$ cat src/rtl/alu_share_arb.sv
// Round-robin scheduler sharing one ALU between two requesters, with a held response register.
// Optional macro ALU_ARB_MULCYC_EN stretches EXEC to MUL_LAT cycles for MUL ops.
module alu_share_arb #(
    parameter int WIDTH   = 32,
    parameter int MUL_LAT = 4
) (
    input  logic             clk_i,
    input  logic             rst_i,
    input  logic             req0_valid_i,
    output logic             req0_ready_o,
    input  logic [2:0]       req0_op_i,
    input  logic [WIDTH-1:0] req0_a_i,
    input  logic [WIDTH-1:0] req0_b_i,
    input  logic             req1_valid_i,
    output logic             req1_ready_o,
    input  logic [2:0]       req1_op_i,
    input  logic [WIDTH-1:0] req1_a_i,
    input  logic [WIDTH-1:0] req1_b_i,
    output logic [WIDTH-1:0] alu_data1_o,
    output logic [WIDTH-1:0] alu_data2_o,
    output logic [2:0]       alu_ctrl_o,
    input  logic [WIDTH-1:0] alu_data_i,
    input  logic             alu_zero_i,
    output logic             rsp_valid_o,
    input  logic             rsp_ready_i,
    output logic [WIDTH-1:0] rsp_data_o,
    output logic             rsp_zero_o,
    output logic             rsp_id_o,
    output logic             busy_o
);

    typedef enum logic [1:0] {IDLE, EXEC, RESP} state_t;

    state_t           state_q, state_d;
    logic             last_grant_q;
    logic             grant0, grant1, accept, capture;
    logic [2:0]       sel_op;
    logic [2:0]       op_q;
    logic [WIDTH-1:0] a_q, b_q;
    logic             id_q;
    logic [WIDTH-1:0] rsp_data_q;
    logic             rsp_zero_q, rsp_id_q;

    // A tie goes to whichever requester did not win last time
    assign grant0 = req0_valid_i && (!req1_valid_i || last_grant_q);
    assign grant1 = req1_valid_i && (!req0_valid_i || !last_grant_q);
    assign accept = (state_q == IDLE) && (grant0 || grant1);
    assign sel_op = grant0 ? req0_op_i : req1_op_i;

`ifdef ALU_ARB_MULCYC_EN
    localparam logic [3:0] MUL_CNT = 4'(MUL_LAT);
    logic [3:0] cnt_q;

    always_ff @(posedge clk_i or negedge rst_i) begin
        if (!rst_i) begin
            cnt_q <= 4'd0;
        end else if (accept) begin
            cnt_q <= (sel_op == 3'b101) ? MUL_CNT : 4'd1;
        end else if (state_q == EXEC && cnt_q != 4'd1) begin
            cnt_q <= cnt_q - 4'd1;
        end
    end

    assign capture = (state_q == EXEC) && (cnt_q == 4'd1);
`else
    localparam int mul_lat_unused = MUL_LAT;
    assign capture = (state_q == EXEC);
`endif

    always_ff @(posedge clk_i or negedge rst_i) begin
        if (!rst_i) state_q <= IDLE;
        else        state_q <= state_d;
    end

    always_comb begin
        state_d = state_q;
        case (state_q)
            IDLE:    if (accept)      state_d = EXEC;
            EXEC:    if (capture)     state_d = RESP;
            RESP:    if (rsp_ready_i) state_d = IDLE;
            default:                  state_d = IDLE;
        endcase
    end

    always_comb begin
        req0_ready_o = 1'b0;
        req1_ready_o = 1'b0;
        rsp_valid_o  = 1'b0;
        busy_o       = (state_q != IDLE);
        if (state_q == IDLE) begin
            req0_ready_o = grant0;
            req1_ready_o = grant1;
        end
        if (state_q == RESP) rsp_valid_o = 1'b1;
    end

    // Operand registers also drive the ALU, so its inputs hold their last values while idle
    always_ff @(posedge clk_i or negedge rst_i) begin
        if (!rst_i) begin
            op_q         <= 3'd0;
            a_q          <= '0;
            b_q          <= '0;
            id_q         <= 1'b0;
            last_grant_q <= 1'b1;
        end else if (accept) begin
            op_q         <= sel_op;
            a_q          <= grant0 ? req0_a_i : req1_a_i;
            b_q          <= grant0 ? req0_b_i : req1_b_i;
            id_q         <= grant1;
            last_grant_q <= grant1;
        end
    end

    always_ff @(posedge clk_i or negedge rst_i) begin
        if (!rst_i) begin
            rsp_data_q <= '0;
            rsp_zero_q <= 1'b0;
            rsp_id_q   <= 1'b0;
        end else if (capture) begin
            rsp_data_q <= alu_data_i;
            rsp_zero_q <= alu_zero_i;
            rsp_id_q   <= id_q;
        end
    end

    assign alu_data1_o = a_q;
    assign alu_data2_o = b_q;
    assign alu_ctrl_o  = op_q;
    assign rsp_data_o  = rsp_data_q;
    assign rsp_zero_o  = rsp_zero_q;
    assign rsp_id_o    = rsp_id_q;

endmodule

$ cat config.mk
export PLATFORM = asap7
export DESIGN_NAME = alu_share_arb
export DESIGN_NICKNAME = d
export VERILOG_FILES = /design/src/rtl/alu_share_arb.sv
export SDC_FILE = /design/constraint.sdc
export NUM_CORES = 1
export LEC_CHECK = 0
export BUFFER_PORTS_ARGS = -buffer_cell BUFx2_ASAP7_75t_R
export CELL_PAD_IN_SITES_DETAIL_PLACEMENT = 0
export CELL_PAD_IN_SITES_GLOBAL_PLACEMENT = 2
export CORE_ASPECT_RATIO = 1.2
export CORE_UTILIZATION = 32
export CORNER = BC
export CTS_BUF_LIST = BUFx4_ASAP7_75t_R BUFx8_ASAP7_75t_R
export CTS_CLUSTER_SIZE = 30
export DETAILED_ROUTE_END_ITERATION = 10
export GPL_TIMING_DRIVEN = 1
export PLACE_DENSITY = 0.81
export SLEW_MARGIN = 20
export SYNTH_ARGS = -nofsm -noshare
export SYNTH_HDL_FRONTEND = slang
export SYNTH_SLANG_ARGS = --single-unit
$ cat constraint.sdc
# times in ps, capacitances in fF
create_clock -name clk_i -period 185 [get_ports clk_i]
set_input_delay 9.25 -clock clk_i [delete_from_list [all_inputs] [get_ports clk_i]]
set_output_delay 9.25 -clock clk_i [all_outputs]
set_load 0.5 [all_outputs]
Word-level counts from Yosys, hierarchy flattened
Cells that the tools add are included.
Operators by class
  add/sub/neg operators: 0
  $mul: 0
  div/mod/pow operators: 0
  $lt $le $gt $ge: 0
  equality and inequality tests: 4
  shifts and indexed selects: 0
  mux-type cells: 9
  bitwise operators: 0
  reductions and logical operators: 12
Operators with widths (count)
  2-to-1 mux 32 bit: 2
  one-hot mux 2 bit (3 select lines): 1
  2-to-1 mux 2 bit: 2
  != test 2 bit, second input constant: 2
  logical AND 1 bit: 3
  logical NOT 1 bit: 3
  logical OR 1 bit: 3
  2-to-1 mux 1 bit: 3
  2-to-1 mux 3 bit: 1
  equality test 2 x 1 -> 1 bit, second input constant: 1
  equality test 2 bit, second input constant: 1
  logical NOT 2 bit: 1
  AND reduction 2 bit: 1
  nonzero test 2 bit: 1
Word-level totals
  register bits after elaboration: 105
  bits in latches: 0
  RAM bits: 0
  bits in read-only memories: 0
  input bits: 172
  output and inout port bits: 105
  word-level logic and storage cells: 34
  memories kept: 0

Longest topological paths before layout
Gate-level depths: netlist of run 1.
  word-level depth: 7
  depth in mapped cells: 6

Worst setup path after synthesis of run 1
OpenSTA, ideal clock, no wires.
  path type: register to register
  start point: register last_grant_q
  end point: register a_q[26], in the netlist alu_data1_o[26]
  library setup time: 14.7 ps
  data arrival time: 154.4 ps
  required time: 170.3 ps
  slack: 15.9 ps
  stages on the path, launching flop included: 6
  buffers on the path: 2
  cells stage by stage: DFFASRHQNx1 AND2x4 BUFx2 BUFx2 OAI21x1 OA22x2
Between the ends
  word-level cells in the longest chain between the ends: 5
  elaborated cells between the ends (all ways): 8
RTL lines
  from (decl): RTL line 35  | logic last_grant_q;
  from (signal assigned): RTL line 110  | last_grant_q <= grant1;
  logical NOT 1 bit: RTL line 46  | assign grant1 = req1_valid_i && (!req0_valid_i || !last_grant_q);
  logical OR 1 bit: RTL line 46
  logical AND 1 bit: RTL line 46
  logical OR 1 bit: RTL line 47  | assign accept = (state_q == IDLE) && (grant0 || grant1);
  logical AND 1 bit: RTL line 47
  to (signal assigned): RTL line 107  | a_q <= grant0 ? req0_a_i : req1_a_i;
  to (decl): RTL line 39  | logic [WIDTH-1:0] a_q, b_q;
Several ways; a longest one is shown, not always the timed one.
A chain may end at the register's enable or synchronous reset.

Worst setup path after layout of run 1
  start point: register state_q[1]
  end point: register b_q[31], in the netlist alu_data2_o[31]
Between the ends
  word-level cells in the longest chain between the ends: 2
RTL lines
  from (decl): RTL line 34  | state_t state_q, state_d;
  from (signal assigned): RTL line 72  | else state_q <= state_d;
  logical NOT 2 bit: RTL line 47
  logical AND 1 bit: RTL line 47
  to (signal assigned): RTL line 108  | b_q <= grant0 ? req0_b_i : req1_b_i;
  to (decl): RTL line 39
No other way between the ends.

==> run metrics, run 1 <==
status=complete, but fails checks; failing checks=setup timing; Hold Crit Class=in -> reg; final net count=~1500; WL M2=just over 900 µm; CTS tree=built; CTS Buffer Depth=2; Die H=around 20 µm; endpoint type of the worst setup path=register; placer's final routability congestion estimate=0.550; placed cell area=between 100 and 150 µm²; vias in the first global route=~8000; die area=about 340 µm²; area of the multi-input gates=approximately 38 µm²; Tightest Pin Transition=103 ps; Slowest-stage cell, CP=DFFASRHQNx1; dpl cells=around 1100; DR WL M4=271 µm; Setup-failing EPs final=2; mean post-synth cell area=about 0.14 µm²; Clock Pin Slew Worst Setup and Hold Paths=23 ps; Worst Hold Depth=5; # DRC=0; RSZ-0062 raised after global routing=yes; clock root buffer=BUFx4; Top Usage Layer GRT=M2; top_reg_cell synth=DFFASRHQNx1; via count=8723; Wirelength per Cell=1.77 µm; Total Wirelength=around 2700 µm; total gr overflow=0; synthesis-to-layout area growth=64.9%; number of H-tree levels=3; Rel. slew slack=0.679; WP data arrival=between 200 and 250 ps; M2 global-route usage=0.185; worst reg-to-reg path cell count=5; GRT M4 Usage=0.0370; asr flop ratio synth=1.00; cts bufs inserted=9; layout cell share with drive strength beyond 1=0.616; WP buf/inv=2; cell area after layout=about 140 µm²; Critical Path Start Type=register; drt first pass iters=3; post-layout util=0.539; Initial Util=0.327; CP peak stage delay=about 48 ps; Slew Viols, Final=0; post-synthesis sequential area ratio=0.456; Post-Syn Instances=about 600; IO Port Bufs=roughly 280; Tmin final=~190 ps; clock sinks=around 110; final hold vios=0; final std cells w/o fill=approximately 1500; DRT iter0 DRCs=120; max_cap viols=0; Setup WS post-layout=-2.63 ps; pin count of the biggest net entering global routing=39; flops & latches, synth=about 110; post-route clock skew=approximately 2.8 ps; core area=roughly 270 µm²; crit-path cells=BUFx3, OA211x2, BUFx3, OAI21x1, OA22x2; synthesized cell area=87.3 µm²; chip width=approximately 17 µm; Fillers=~1500; leakage power=0.0716 µW; Crit. path cell count=5; number of diodes=0; Max Fclk=between 5 and 6 GHz; Worst-Skew Late Latency=~50 ps; Total GRT Usage=0.0898; most frequent cells in the layout=641 x BUFx2, 105 x INVx1, 105 x DFFASRHQNx1, 105 x TIEHIx1, 70 x NAND2x1; Core Rows=66; CP Max Fanout=20; most common cell after layout, fill and taps aside=BUFx2; Top delay family on crit path=compound AO/OA/AOI/OAI gates; Pwr Density=35100 mW/mm²; Yosys cell types=23; Worst EP required=222 ps; yosys warns=1; Register Area=39.8 µm²; first-pass GRT wire length=between 3000 and 4000 µm; CP Class=reg -> reg; WL M3=1300 µm; Max VDD drop=10200 µV; vias per std cell=around 5.8; GR Util M3=0.180; antenna-violating nets left=0; DP HPWL=roughly 1900 µm; num ports=about 280; CP most frequent cell=BUFx3; Tcrit/Tclk final=1.01
[power breakdown]
group	leakage, µW	internal, µW	switching, µW
combinational	0.0578	1560	1370
sequential	0.0125	1520	134
clock	0.00119	163	311
total	0.0716	3250	1810
[cells in the mapped netlist, drive strengths merged (2+ instances only)]
master / instances / area, µm²
OA21: 67 / 6.84
AND3: 35 / 3.06
NAND2: 70 / 6.12
OA211: 3 / 0.350
OA22: 67 / 9.77
OAI21: 67 / 7.81
AND2: 2 / 0.233
DFFASRHQN: 105 / 39.8
INV: 106 / 4.65
BUF: 55 / 5.25
AOI21: 3 / 0.350
AO21: 33 / 2.89
[state kept, by name, summed over array words and instances, names as in the netlist]
name and cells:
rsp_zero_o 1, id_q 1, rsp_data_o 32, alu_ctrl_o 3
rsp_id_o 1, state_q 2, last_grant_q 1, alu_data1_o 32
alu_data2_o 32
[through the flow]
step           setup TNS, ps  power [µW]  setup WS [ps]  hold WS, ps
3_5_place_dp               0        4320           17.8         27.0
5_1_grt                -40.6        5260          -3.67        0.352
3_3_place_gp               0        4310           21.5         26.9
4_1_cts                -3.93        5000          -2.58        -17.9
2_1_floorplan              0        3580           15.9        -16.5
6_report               -5.22        5060          -2.63         2.72
[kinds of logic (layout without fill, tap and decap cells)]
kind of cell | after synthesis | in the layout | share of synthesized area
AOI/OAI and AO/OA | 240 | 240 | 0.321
buffers and inverters | 161 | 807 | 0.113
DFF | 105 | 105 | 0.456
other | 1 | 105 | 0.000501
and+or+nand+nor | 109 | 109 | 0.110
[repair_timing]
action / in CTS / in global routing
hold buffers: 228 / 139
pin swaps: 1 / 3
setup endpoints to repair: 2 / 30
gates cloned: 1 / 0
endpoints found under the hold margin: 120 / 68
setup buffers: 3 / 2
gates resized for setup: 3 / 4
[cell type report]
| type | instances | area share |
|---|---|---|
| Sequential cell | 105 | 0.276 |
| Clock buffer | 11 | 0.00779 |
| Clock inverter | 5 | 0.00465 |
| Tie cell | 105 | 0.0319 |
| Multi-Input combinational cell | 349 | 0.261 |
| Timing Repair Buffer | 685 | 0.359 |
| Tap cell | 132 | 0.0267 |
| Inverter | 106 | 0.0323 |
[path summary, 6_finish.rpt]
kind | startpoint | endpoint | slack, ps
worst max-delay path | state_q[1] | alu_data2_o[31] | -3
worst min-delay path | alu_data_i[0] | rsp_data_o[0] | 3
worst max register to register | state_q[1] | alu_data2_o[31] | -3
worst min register to register | id_q | id_q | 39
max in group asynchronous | rst_i | last_grant_q | 122
min in group asynchronous | rst_i | alu_data1_o[20] | 5
[routing by layer]
metal / share of wire / vias up
M1: - / 3420
M2: 0.35 / 4641
M3: 0.49 / 519
M4: 0.10 / 143
M5: 0.057 / 0
M6: 0 / 0
M7: 0 / -
[worst register-to-register path, stage by stage, from the launching register on]
cell         delay, ps
DFFASRHQNx1         48
BUFx3               18
OA211x2             36
BUFx3               32
OAI21x1             24
OA22x2              17
Power figures use the tool's default switching activity.
==> run 2: changes to the inputs <==
==> constraint.sdc (replaced) <==
# times in ps, capacitances in fF
create_clock -name clk_i -period 185 [get_ports clk_i]
set_input_delay 55.5 -clock clk_i [delete_from_list [all_inputs] [get_ports clk_i]]
set_output_delay 55.5 -clock clk_i [all_outputs]
set_load 0.5 [all_outputs]
==> run 2 against run 1 <==
The flow still finishes with violations (setup timing). Non-clock buffer count down 358. Setup slack worse by 32 ps. Die area unchanged.
==> run metrics, run 2 (synthesis results as in run 1) <==
placed cell area=116 µm² (+1.1%); crit-path cells=AND2x4, OA211x2, BUFx3; Tcrit/Tclk final=1.19 (+0.172); Worst setup startpoint=state_q[1]; Register Area=39.8 µm² (unchanged); area of the multi-input gates=37.8 µm² (+0.31%); final hold vios=0 (unchanged); Clock Pin Slew Worst Setup and Hold Paths=24 ps (about the same); status=complete, but fails checks; WL M3=1050 µm (-19%); synthesis-to-layout area growth=36.9%; final net count=1175 (-23%); vias per std cell=6.24 (+7.2%); number of diodes=0 (unchanged); worst r2r dst=rsp_data_o[21]; Slowest-stage cell, CP=DFFASRHQNx1; failing checks=setup timing; WL M2=843 µm (-9.7%); CTS Buffer Depth=2 (unchanged); Rel. slew slack=0.737 (+0.0585); Total Wirelength=2390 µm (-10%); post-layout util=0.447 (-0.0917); first-pass GRT wire length=3600 µm (-9.0%); number of H-tree levels=3 (unchanged); die area=343 µm² (unchanged); Hold Crit Class=in -> async; Total GRT Usage=0.0832 (-0.00659); Fillers=1500 (+1.1%); Worst-Skew Late Latency=51 ps (+2 ps); # hold bufs at CTS=0 (-100%); num ports=277 (unchanged); cell area after layout=120 µm² (-17%); CTS tree=built; DR WL M4=338 µm (+25%); pin count of the biggest net entering global routing=46 (+18%); Max VDD drop=10900 µV (+6.8%); chip width=17.1 µm (unchanged); Pwr Density=41400 mW/mm² (+18%); Initial Util=0.327 (unchanged); layout cell share with drive strength beyond 1=0.482 (-0.134); Tmin final=219 ps (+31.8 ps); CP Max Fanout=4 (-80%); cts bufs inserted=9 (unchanged); total gr overflow=0 (unchanged); core area=268 µm² (unchanged); Core Rows=66 (unchanged); Slew Viols, Final=0 (unchanged); Tightest Pin Transition=84.2 ps (-18.7 ps); via count=7119 (-18%); max_cap viols=0 (unchanged); RSZ-0062 raised after global routing=yes; leakage power=0.0572 µW (-20%); post-route clock skew=4.04 ps (+1.21 ps); Critical Path Start Type=register; vias in the first global route=6734 (-16%); CP peak stage delay=51 ps (+2 ps); r2r startpoint=state_q[1]; clock root buffer=BUFx4; endpoint type of the worst setup path=output port; # DRC=0 (unchanged); most common cell after layout, fill and taps aside=BUFx2; Setup-failing EPs final=4 (+2); Worst setup endpoint=req0_ready_o; max layer used=M5; Max Fclk=4.56 GHz (-14%); Power, Total=4950 µW (-2.2%); DP HPWL=1830 µm (-1.1%); Worst EP required=130 ps (-92 ps); WP data arrival=164 ps (-61 ps); placer's final routability congestion estimate=0.555 (+0.91%); CP Class=reg -> out; TNS Setup=-126 ps (-121 ps); register-to-register setup slack=6 ps (+8 ps); IO Port Bufs=276 (unchanged); worst reg-to-reg path cell count=6 (+1); antenna-violating nets left=0 (unchanged); DRT iter0 DRCs=122 (+1.7%); clock sinks=105 (unchanged); most frequent cells in the layout=272 x BUFx2, 105 x DFFASRHQNx1, 105 x TIEHIx1; drt first pass iters=5 (+2); Setup WS post-layout=-34.4 ps (-31.8 ps); Die H=20.1 µm (unchanged); Wirelength per Cell=2.09 µm (+18%)
[run 2: cell count changes in the layout (fill, tap and decap cells not counted), moves of 2 or more]
cell / before / now
BUFx4: 12 / 10
BUFx2: 641 / 272
BUFx10: 3 / 0
INVx3: 0 / 2
BUFx4f: 1 / 3
BUFx24: 0 / 2
BUFx6f: 13 / 19
BUFx3: 26 / 29
CKINVDCx6p67: 0 / 2
[run 2: routing by layer]
metal / vias up / global-route usage
M5: 0 / 0.0362
M2: 3809 / 0.172
M7: - / 0
M6: 0 / 0
M1: 2704 / -
M4: 140 / 0.0506
M3: 466 / 0.154
[run 2: worst min-delay path by stage]
stage | startpoint | to | slack (ps)
final | rst_i | rsp_data_o[3] | 11
after global routing | rst_i | rsp_data_o[6] | 9
after CTS | rst_i | rsp_data_o[3] | 10
after detailed placement | id_q | id_q | 39
after global placement | id_q | id_q | 39
after floorplan | rst_i | last_grant_q | 30
[run 2: power by group]
| part | internal [µW] | total, µW | leakage [µW] | switching [µW] |
|---|---|---|---|---|
| logic | 1480 | 2800 | 0.0433 | 1320 |
| clock network | 168 | 487 | 0.00130 | 318 |
| registers | 1530 | 1660 | 0.0125 | 135 |
[run 2: critical path, delay by kind of cell (launching register included)]
kind / cells / cell delay [ps]
buf+inv: 1 / 14
flops: 1 / 51
compound gates: 1 / 27
simple gates: 1 / 21
[run 2: final cells by class]
cell class / instances / share of cell area
clock buffers: 10 / 0.00915
clock inverters: 6 / 0.00854
inverters: 106 / 0.0392
multi-input cells: 349 / 0.316
flip-flops and latches: 105 / 0.333
well taps: 132 / 0.0322
tie cells: 105 / 0.0384
repair buffers: 327 / 0.224
[run 2: metrics by stage]
| step | worst slack, ps | cells | hold slack, ps |
|---|---|---|---|
| final | -34.4 | 1140 | 11.2 |
| after global placement | -5.30 | 1113 | 39.3 |
| after floorplan | 1.70 | 720 | 29.7 |
| after global routing | -41.0 | 1140 | 9.04 |
| after detailed placement | -7.61 | 1113 | 39.1 |
| after CTS | -37.1 | 1136 | 10.4 |
[run 2: repair_timing]
item	4_1_cts	5_1_grt
gates cloned	1	0
endpoints found under the setup margin	4	38
setup buffers	6	4
gates resized for setup	13	1
pin swaps	4	3
